$ cat src/rtl/greenhouse_pkg.sv
// Shared state encodings and width helpers for the
// greenhouse actuator scheduler.
package greenhouse_pkg;

    localparam logic [1:0] ST_IDLE  = 2'b00;
    localparam logic [1:0] ST_SERVE = 2'b01;
    localparam logic [1:0] ST_EMERG = 2'b10;

    // Bits needed to hold values 0..n inclusive.
    function automatic int cnt_w(input int n);
        return $clog2(n + 1);
    endfunction

endpackage

$ cat src/rtl/gh_channel_timer.sv
// Per-channel on-time and cooldown tracking.
// NO_LIMIT channels never time out and never cool down.
module gh_channel_timer
    import greenhouse_pkg::*;
#(
    parameter int MIN_ON   = 4,
    parameter int MAX_ON   = 16,
    parameter int COOLDOWN = 8,
    parameter bit NO_LIMIT = 1'b0
) (
    input  logic clk,
    input  logic reset,
    input  logic act_cur,
    input  logic act_nxt,
    input  logic start_cd,
    output logic can_release,
    output logic timeout,
    output logic blocked
);

    localparam int OW = cnt_w(MAX_ON);
    localparam int CW = cnt_w(COOLDOWN);

    logic [OW-1:0] on_cnt;
    logic [CW-1:0] cd_cnt;

    // on_cnt = cycles the actuator has been on, including this one;
    // cd_cnt counts down the blocked window after a timeout.
    always_ff @(posedge clk) begin
        if (reset) begin
            on_cnt <= '0;
            cd_cnt <= '0;
        end else begin
            if (!act_nxt)
                on_cnt <= '0;
            else if (!act_cur)
                on_cnt <= OW'(1);
            else if (on_cnt != OW'(MAX_ON))
                on_cnt <= on_cnt + 1'b1;

            if (start_cd && !NO_LIMIT)
                cd_cnt <= CW'(COOLDOWN);
            else if (cd_cnt != '0)
                cd_cnt <= cd_cnt - 1'b1;
        end
    end

    assign can_release = on_cnt >= OW'(MIN_ON);
    assign timeout     = !NO_LIMIT && (on_cnt >= OW'(MAX_ON));
    // The timeout edge itself opens the first low cycle, so the last
    // count (1) no longer blocks: exactly COOLDOWN low cycles.
    assign blocked     = cd_cnt > CW'(1);

endmodule

$ cat src/rtl/greenhouse_actuator_scheduler.sv
// Maps sensor requests to actuator enables with on-time limits,
// cooldown, a concurrency cap and an emergency override.
module greenhouse_actuator_scheduler
    import greenhouse_pkg::*;
#(
    parameter int N_CH       = 6,
    parameter int MIN_ON     = 4,
    parameter int MAX_ON     = 16,
    parameter int COOLDOWN   = 8,
    parameter int MAX_ACTIVE = 2,
    parameter int EMERG_CH   = 5
) (
    input  logic                       clk,
    input  logic                       reset,
    input  logic [N_CH-1:0]            req,
    input  logic                       enable,
    input  logic                       fault_clr,
    output logic [N_CH-1:0]            act,
    output logic [1:0]                 state,
    output logic [cnt_w(N_CH)-1:0]     n_active,
    output logic [N_CH-1:0]            fault_ch
);

    localparam int NA_W = cnt_w(N_CH);

    logic [N_CH-1:0] can_rel;
    logic [N_CH-1:0] tmo;
    logic [N_CH-1:0] blk;
    logic [N_CH-1:0] tmo_hit;
    logic [N_CH-1:0] act_d;
    logic [1:0]      state_d;
    logic [NA_W-1:0] pop;
    int              kept;

    for (genvar i = 0; i < N_CH; i++) begin : g_ch
        gh_channel_timer #(
            .MIN_ON   (MIN_ON),
            .MAX_ON   (MAX_ON),
            .COOLDOWN (COOLDOWN),
            .NO_LIMIT (i == EMERG_CH)
        ) u_timer (
            .clk         (clk),
            .reset       (reset),
            .act_cur     (act[i]),
            .act_nxt     (act_d[i]),
            .start_cd    (tmo_hit[i]),
            .can_release (can_rel[i]),
            .timeout     (tmo[i]),
            .blocked     (blk[i])
        );
    end

    // Emergency override, then release/timeout, then ascending grants.
    // On emergency exit the emergency bit releases in the normal path.
    always_comb begin
        act_d   = '0;
        tmo_hit = '0;
        state_d = state;
        kept    = 0;
        if (req[EMERG_CH]) begin
            act_d[EMERG_CH] = 1'b1;
            state_d         = ST_EMERG;
        end else if (state == ST_EMERG && !can_rel[EMERG_CH]) begin
            act_d[EMERG_CH] = 1'b1;
        end else begin
            for (int i = 0; i < N_CH; i++) begin
                if (act[i] && tmo[i]) begin
                    tmo_hit[i] = 1'b1;
                end else if (act[i] && (req[i] || !can_rel[i])) begin
                    act_d[i] = 1'b1;
                    kept     = kept + 1;
                end
            end
            for (int i = 0; i < N_CH; i++) begin
                if (enable && req[i] && !act[i] && !blk[i] &&
                    kept < MAX_ACTIVE) begin
                    act_d[i] = 1'b1;
                    kept     = kept + 1;
                end
            end
            state_d = (act_d != '0) ? ST_SERVE : ST_IDLE;
        end
    end

    // Population count of the next actuator vector.
    always_comb begin
        pop = '0;
        for (int i = 0; i < N_CH; i++)
            pop = pop + NA_W'(act_d[i]);
    end

    // Output registers; a timeout on the clear edge still sets its flag.
    always_ff @(posedge clk) begin
        if (reset) begin
            act      <= '0;
            state    <= ST_IDLE;
            n_active <= '0;
            fault_ch <= '0;
        end else begin
            act      <= act_d;
            state    <= state_d;
            n_active <= pop;
            fault_ch <= (fault_clr ? '0 : fault_ch) | tmo_hit;
        end
    end

endmodule

$ cat config.mk
export PLATFORM = ihp-sg13g2
export DESIGN_NAME = greenhouse_actuator_scheduler
export DESIGN_NICKNAME = d
export VERILOG_FILES = /design/src/rtl/greenhouse_pkg.sv /design/src/rtl/gh_channel_timer.sv /design/src/rtl/greenhouse_actuator_scheduler.sv
export SDC_FILE = /design/constraint.sdc
export NUM_CORES = 1
export LEC_CHECK = 0
export ABC_CLOCK_PERIOD_IN_PS = 2100
export BUFFER_PORTS_ARGS = -buffer_cell sg13g2_buf_1
export CAP_MARGIN = 40
export CORE_MARGIN = 20
export CORE_UTILIZATION = 55
export CTS_BUF_LIST = sg13g2_buf_4 sg13g2_buf_8
export DETAILED_ROUTE_END_ITERATION = 6
export PLACE_DENSITY_LB_ADDON = 0.3
export SYNTH_ARGS = -nofsm -noshare
export SYNTH_HDL_FRONTEND = slang
export SYNTH_HIERARCHICAL = 1
export SYNTH_SLANG_ARGS = --single-unit
export TNS_END_PERCENT = 1
$ cat constraint.sdc
create_clock -name clk -period 2.1 [get_ports clk]
set_input_delay 0.315 -clock clk [delete_from_list [all_inputs] [get_ports clk]]
set_output_delay 0.315 -clock clk [all_outputs]
set_load 0.03 [all_outputs]
==> results.toml, run 1 <==
[place]
hpwl_um = 10200
gp_congestion = 0.492
placed_cell_area_mm2 = 0.00829
port_buffers = 26

[logic_synthesis]
syn_avg_cell_area_um2 = 15.7
yosys_warnings = 9
syn_inst = 458
syn-cell-area_mm2 = 0.00719

[setup_path]
path_cells = "nand2b_1 > nand2b_2 > a22oi_1 > a22oi_1 > a221oi_1 > buf_2 > a221oi_1 > buf_2 > o21ai_1 > buf_1 > a21oi_2 > nor3_2 > o21ai_1 > a21o_1 > a21oi_2"
crit_path_start_kind = "flop"
critPathCaptureType = "flop"
crit_required_ps = 2310
crit_path_top_delay_cell = "a221oi_1"
crit_family = "compound AO/OA/AOI/OAI gates"
cp_data_arrival_time_ps = 2420
critPathKind = "flop to flop"
slowest_delay_ps = 240
cp_max_fo = 6
path_buf_inv = 3

[floorplanning]
well_tap_count = 0
die_area_mm2 = 0.0238
start_util = 0.576
rows = 29
die_h_um = 154
die_x_um = 154
core_mm2 = 0.0125
pin_count = 27

[sta]
layout_setup_ws_ps = -114
holdWs_ps = 188
finalHoldViolCount = 0
max_slew_margin = 0.844
worst_slew_pin_slew_ps = 391
drv_fanout = 1
fmax_ghz = 0.452
drv_slew = 0
finalSetupViolations = 8
rsz0062_at_grt = "yes"
fin_crit_sh = 1.05
skew_ps = 6.36
final.min_clock_period_ps = 2210

[route]
drtAntennaViolNets = 0
drtIter0Drc = 247
wirelength_um = 13400
drcViolationCount = 0
dr.pass1.iters = 4
vias = 3801
wl_per_cell_um = 20.5
vias_per_cell = 5.81

[clocking]
clock_sinks = 71
cts_root_buf = "buf_4"
clk_pin_slew_ps = 30
clk_path_buf_depth = 2
cts_buffers = 17
clock_latency_ps = 340
h-tree-depth = 4
cts_tree = "done"

[grt]
antenna_found_initial = 0
grt_pass1_wl_um = 21800
grt_max_degree = 17
grtUsageTotal = 0.0785
grt-ovfl-total = 0
grt_pass1_vias = 3620

[power_and_ir_drop]
leakage_nw = 267
ir_drop_uv = 3850
power_density_mw_per_mm2 = 345

[final_layout]
most-common-layout-cells = "buf_1 (104), tiehi (71), nor2_1 (67), dfrbpq_1 (66), nor3_1 (30)"
final_layout_size_suffix_gt1_frac = 0.0719
n_antenna_cell = 0
finalInstanceArea_mm2 = 0.00893
mostFrequentLayoutCell = "buf_1"
area_growth_pct = 24.3
postLayoutCoreUtil = 0.716
nNetsFinal = 657

[outcome]
violations = "max-fanout violations, negative setup slack"
outcome = "finished with violations"

[min_path]
hp-class = "input pin to flop"

[flow_run]
drv_cap = 0
## through the flow
| step | total power [mW] | worst slack [ps] | setup TNS [ps] | instances |
|---|---|---|---|---|
| after global routing | 3.19 | -313 | -4030 | 654 |
| after floorplan | 2.03 | 2.86 | 0 | 522 |
| after CTS | 3.08 | -43.4 | -80.4 | 638 |
| final | 3.08 | -114 | -250 | 654 |
| after global placement | 2.11 | -111 | -482 | 610 |
| after detailed placement | 2.11 | -176 | -1480 | 610 |
## registers in the layout, indices dropped and copies added (netlist names)
signal	cells
act	6
g_ch.u_timer/on_cnt	30
g_ch.u_timer/cd_cnt	24
n_active	3
fault_ch	6
state	2
## path summary, 6_finish.rpt
kind,start,to,slack (ps),depth (start not counted)
max,g_ch[4].u_timer/on_cnt[4],n_active[2],-110,15
min,reset,g_ch[5].u_timer/cd_cnt[1],190,2
max reg2reg,g_ch[4].u_timer/on_cnt[4],n_active[2],-110,15
min reg2reg,fault_ch[1],fault_ch[1],300,2
## worst reg2reg max path, stage delays in order, from the launching register on
cell      delay, ps
dfrbpq_1        220
nand2b_1        120
nand2b_2         80
a22oi_1         150
a22oi_1         140
a221oi_1        240
buf_2           160
a221oi_1         90
buf_2           120
o21ai_1         130
buf_1           110
a21oi_2          80
nor3_2          140
o21ai_1         100
a21o_1          150
a21oi_2          60
## power by group
| group | switching [mW] | internal [mW] | total, mW |
|---|---|---|---|
| Combinational | 0.152 | 0.102 | 0.254 |
| Clock | 0.376 | 0.586 | 0.963 |
| Sequential | 0.0104 | 1.85 | 1.86 |
## layer usage
metal	wire length (um)	part of all wire	GRT usage
Metal5	16	0.0012	0
Metal4	814	0.061	0.00135
Metal3	5380	0.40	0.116
Metal2	7190	0.54	0.208
## what timing repair did
action,in CTS,in global routing
setup buffers,2,16
pin swaps,5,26
gates resized for setup,3,15
hold buffers,0,0
setup endpoints to repair,12,28
## area by class of cell
cell class | instances | area, um2
multi-input combinational | 359 | 3570
fill | 583 | 3540
sequential | 71 | 3490
timing repair buffer | 112 | 833
tie | 72 | 523
clock buffer | 17 | 392
inverter | 14 | 76.2
clock inverter | 9 | 49.0
Note: power is estimated with default switching activity, not from simulation.
==> run 2: changes to the inputs <==
- PLACE_DENSITY: default -> 0.79
- PLACE_DENSITY_LB_ADDON: 0.3 -> default
==> run 2 against run 1 <==
  * Combinational power up 5%
  * Largest power group unchanged
  * Critical endpoint is now g_ch[1].u_timer/on_cnt[4]
  * Design area increased by 6.7%
  * Clock skew down 1.6 ps
  * Die area unchanged
  * The flow still finishes with violations (max-fanout violations, negative setup slack)
  * Highest routed layer unchanged
==> results.toml, run 2 (synthesis gave the netlist of run 1 again) <==
[clocking]
clock_latency_ps = 340
clk_pin_slew_ps = 40
clock_sinks = 71
h-tree-depth = 4
cts_root_buf = "buf_4"
cts_tree = "done"
clk_path_buf_depth = 2
cts_buffers = 17

[outcome]
violations = "max-fanout violations, negative setup slack"
outcome = "finished with violations"

[setup_path]
crit_required_ps = 2310
crit_path_start_kind = "flop"
r2r-start = "g_ch[1].u_timer/on_cnt[3]"
cp_data_arrival_time_ps = 2530
cp_max_fo = 2
critPathKind = "flop to flop"
critPathCaptureType = "flop"
cp-startpoint = "g_ch[1].u_timer/on_cnt[3]"

[final_layout]
stdcell_count = 727
regMostFlops = "g_ch.u_timer/on_cnt"
area_growth_pct = 32.7
final_layout_size_suffix_gt1_frac = 0.0949
nNetsFinal = 730
most-common-layout-cells = "buf_1 (166), tiehi (71), nor2_1 (65), dfrbpq_1 (63), nor3_1 (29)"
mostFrequentLayoutCell = "buf_1"
postLayoutCoreUtil = 0.765
n_antenna_cell = 0
reg_top3 = "g_ch.u_timer/on_cnt (30), g_ch.u_timer/cd_cnt (24)"
largest_reg_flops = 30

[power_and_ir_drop]
ir_drop_uv = 4640
report.power.total_mw = 3.10
leakage_nw = 235
power_density_mw_per_mm2 = 325

[route]
drtAntennaViolNets = 0
drtIter0Drc = 412
dr.pass1.iters = 4
drcViolationCount = 0
wirelength_um = 15700
wl_per_cell_um = 21.6
vias = 4269
vias_per_cell = 5.87

[place]
gp_congestion = 0.481
dp_slack_ps = -151
port_buffers = 26
numPlacedInstances = 615
hpwl_um = 10100

[floorplanning]
start_util = 0.576
well_tap_count = 0
core_mm2 = 0.0125
die_h_um = 154
die_x_um = 154
die_area_mm2 = 0.0238
pin_count = 27
rows = 29

[sta]
holdWs_ps = 136
finalSetupViolations = 11
drv_fanout = 1
drv_slew = 0
finalHoldViolCount = 0
skew_ps = 4.77
layout_setup_ws_ps = -218
max_slew_margin = 0.806
worst_slew_pin_slew_ps = 487
fmax_ghz = 0.431
final.min_clock_period_ps = 2320
rsz0062_at_grt = "yes"
fin_crit_sh = 1.10

[flow_run]
drv_cap = 0

[grt]
antenna_found_initial = 0
grt_pass1_vias = 3657
grt_pass1_wl_um = 21900
grtUsageTotal = 0.0810
grt_max_degree = 17
grt-ovfl-total = 0

[min_path]
min_from = "reset"
hp-class = "input pin to flop"
==> run 2: changes by cell type in the layout (fill, tap and decap cells not counted), moves of 2 or more <==
cell      change
a21oi_1       -3
buf_1        +62
nor2_1        -2
dfrbpq_2      +3
dfrbpq_1      -3
buf_2        +10
a21oi_2       +3
nand2b_1      -2
nor2_2        +2
nand2b_2      +2
==> run 2: metrics by stage <==
stage                     setup TNS (ps)  area, um2
after floorplan                        0       7650
after global placement              -353       8330
after detailed placement           -1120       8330
after CTS                          -54.2       8990
after global routing               -3560       9540
final                              -1130       9540
==> run 2: final timing paths <==
| path | end | slack (ps) | depth (start not counted) |
|---|---|---|---|
| worst max-delay path | g_ch[1].u_timer/on_cnt[4] | -220 | 25 |
| worst min-delay path | g_ch[2].u_timer/cd_cnt[3] | 140 | 2 |
| worst max register to register | g_ch[1].u_timer/on_cnt[4] | -220 | 25 |
| worst min register to register | fault_ch[5] | 300 | 2 |
==> run 2: per-layer routing <==
metal	vias to the layer above	share of wire	wire length (um)	global-route usage
Metal3	269	0.37	5770	0.109
Metal4	8	0.13	1960	0.00906
Metal5	-	0.00070	11	0
Metal2	1879	0.51	7940	0.221
Metal1	2113	-	-	-
==> run 2: what timing repair did <==
item | 4_1_cts | 5_1_grt
pin swaps | 12 | 24
setup buffers | 25 | 63
hold buffers | 0 | 0
endpoints found under the setup margin | 11 | 28
gates resized for setup | 10 | 28
==> run 2: where the power goes <==
group          internal, mW  total, mW  switching, mW
clock                 0.587      0.976          0.388
combinational         0.104      0.267          0.162
sequential             1.85       1.86        0.00854
==> run 2: area by class of cell <==
cell class	instances	area, um2
clock inverters	9	49.0
repair buffers	185	1390
inverters	14	76.2
clock buffers	17	392
flip-flops and latches	71	3490
multi-input cells	359	3620
fillers	557	2930
tie cells	72	523
==> run 2: critical path, cell delays in order (launching register included) <==
cell and delay, ps:
dfrbpq_2 190, buf_1 70, buf_1 70, buf_1 70, buf_1 60, buf_1 60
buf_1 80, buf_1 90, buf_1 90, buf_1 90, buf_1 90, buf_1 90
buf_1 100, buf_1 100, buf_1 70, buf_1 70, buf_1 60, buf_1 60
buf_1 60, buf_1 70, buf_1 70, buf_1 70, buf_1 100, nand4_1 130
xor2_1 130, nor2_1 70
==> run 3: changes to the inputs <==
- ABC_AREA: default -> 1
- PLACE_DENSITY: 0.79 -> 0.78
==> run 3 against run 2 <==
  * The run still ends with max-fanout violations, negative setup slack unresolved
  * Synthesized cell count up 14%
  * Fmax down 18%
  * Critical path depth up 2
  * Area after synthesis up 2.5%
  * Cell count up 11%
  * First-iteration DRC count down 34%
  * Setup slack worse by 510 ps
  * Global-route usage down 0.17 points
  * Largest cell class unchanged
  * Flip-flop and latch count unchanged
  * Register-to-register slack worse by 510 ps
==> results.toml, run 3 <==
[final_layout]
most-common-layout-cells = "buf_1 (180), inv_1 (77), tiehi (71), nand2_2 (63), dfrbpq_1 (63)"
postLayoutCoreUtil = 0.779
largest_reg_flops = 30
regMostFlops = "g_ch.u_timer/on_cnt"
finalInstanceArea_mm2 = 0.00984
nNetsFinal = 801
area_growth_pct = 33.6
mostFrequentLayoutCell = "buf_1"
final_layout_size_suffix_gt1_frac = 0.206
reg_top3 = "g_ch.u_timer/on_cnt (30), g_ch.u_timer/cd_cnt (24)"
n_antenna_cell = 0

[grt]
grt_max_degree = 17
antenna_found_initial = 0
grt_pass1_vias = 3845
grt-ovfl-total = 0
grtUsageTotal = 0.0793
grt_pass1_wl_um = 22100

[sta]
holdWs_ps = 202
layout_setup_ws_ps = -724
drv_fanout = 1
finalHoldViolCount = 0
max_slew_margin = 0.867
worst_slew_pin_slew_ps = 333
rsz0062_at_grt = "yes"
drv_slew = 0
skew_ps = 3.82
final.min_clock_period_ps = 2820
finalSetupViolations = 32
fmax_ghz = 0.354
setup_tns_ps = -16610
fin_crit_sh = 1.34

[clocking]
cts_buffers = 17
clk_path_buf_depth = 2
cts_root_buf = "buf_4"
ctsHoldBuffers = 0
clock_sinks = 71
h-tree-depth = 4
cts_tree = "done"
clock_latency_ps = 330
clk_pin_slew_ps = 30

[floorplanning]
rows = 29
pin_count = 27
die_area_mm2 = 0.0243
core_mm2 = 0.0126
die_x_um = 156
die_h_um = 156
well_tap_count = 0
start_util = 0.583

[outcome]
violations = "max-fanout violations, negative setup slack"
outcome = "finished with violations"

[power_and_ir_drop]
power.switching_mw = 0.599
ir_drop_uv = 5080
p_int_mw = 2.59
clkPwrFrac = 0.309
leakage_nw = 235
swShare = 0.188
seqPwrFrac = 0.595
pwr-share-comb = 0.096
power_density_mw_per_mm2 = 324

[place]
hpwl_um = 10100
gp_congestion = 0.479
port_buffers = 26
placed_cell_area_mm2 = 0.00876

[flow_run]
drv_cap = 0

[min_path]
min_from = "reset"
hp-class = "input pin to flop"

[route]
vias_per_cell = 5.17
drcViolationCount = 0
vias = 4156
drtAntennaViolNets = 0
wl_metal2_um = 8350
wl_per_cell_um = 18.4
wl_metal3_um = 5360
dr.pass1.iters = 4
wl_metal4_um = 1090
drtIter0Drc = 270
wirelength_um = 14800

[setup_path]
crit_path_start_kind = "flop"
crit_required_ps = 2320
cp-startpoint = "g_ch[2].u_timer/on_cnt[2]"
critPathCaptureType = "flop"
critPathKind = "flop to flop"
r2r-start = "g_ch[2].u_timer/on_cnt[2]"
cp_max_fo = 4
cp_data_arrival_time_ps = 3040

[logic_synthesis]
syn_inst = 522
syn-cell-area_mm2 = 0.00737
yosys_warnings = 9
syn_avg_cell_area_um2 = 14.1
==> run 3: worst paths after layout <==
| kind | endpoint | slack (ps) | cells after the start |
|---|---|---|---|
| hold / removal | act[4] | 200 | 2 |
| setup reg to reg | n_active[1] | -720 | 27 |
| hold reg to reg | g_ch[0].u_timer/cd_cnt[0] | 290 | 1 |
| setup / recovery | n_active[1] | -720 | 27 |
==> run 3: repair_timing <==
item | CTS | global route
pin swaps | 26 | 37
setup endpoints to repair | 31 | 37
gates cloned | 0 | 0
gates resized for setup | 21 | 30
setup buffers | 20 | 41
==> run 3: final cells by class <==
class	count	area (um2)
sequential	71	3490
inverter	79	468
timing repair buffer	188	1380
tie	72	523
multi-input combinational	362	3500
fill	542	2790
clock inverter	15	81.6
clock buffer	17	392
==> run 3: critical path: stages (launching register included) <==
cell      delay (ps)
dfrbpq_2         190
nor2_2            80
nand2_2           70
inv_2             40
nor2_2            40
nor2_2            50
nand2_2           70
nand3_1           70
nand3_1          180
nand3_1          100
nand3_1          170
buf_1            120
nand3_1           60
nand2_2           70
nor2b_2           70
nand3_1          170
buf_1            120
nand2_1           50
nand2_2           60
nand3_1           80
nand3_1          140
a21oi_2          170
nor2_2            80
o21ai_1          140
nand2_1          110
nand2_1           60
nand2_1           50
nor2b_2           80
==> run 3: per-stage QoR <==
| step | std cells | worst slack, ps | total power [mW] |
|---|---|---|---|
| after global placement | 712 | -487 | 2.16 |
| final | 804 | -724 | 3.19 |
| after global routing | 804 | -966 | 3.31 |
| after detailed placement | 712 | -651 | 2.17 |
| after floorplan | 586 | -255 | 2.09 |
| after CTS | 763 | -495 | 3.18 |
==> run 3: per-layer routing <==
metal,global-route usage,part of all wire
Metal2,0.219,0.56
Metal3,0.111,0.36
Metal4,0.000763,0.073
Metal5,0,0
==> run 3: power groups by stage <==
stage / sequential, mW / combinational (mW) / clock (mW)
3_3_place_gp: 1.91 / 0.249 / 0
6_report: 1.90 / 0.306 / 0.985
5_1_grt: 1.90 / 0.338 / 1.07
2_1_floorplan: 1.93 / 0.162 / 0
3_5_place_dp: 1.92 / 0.258 / 0
4_1_cts: 1.90 / 0.278 / 1.00
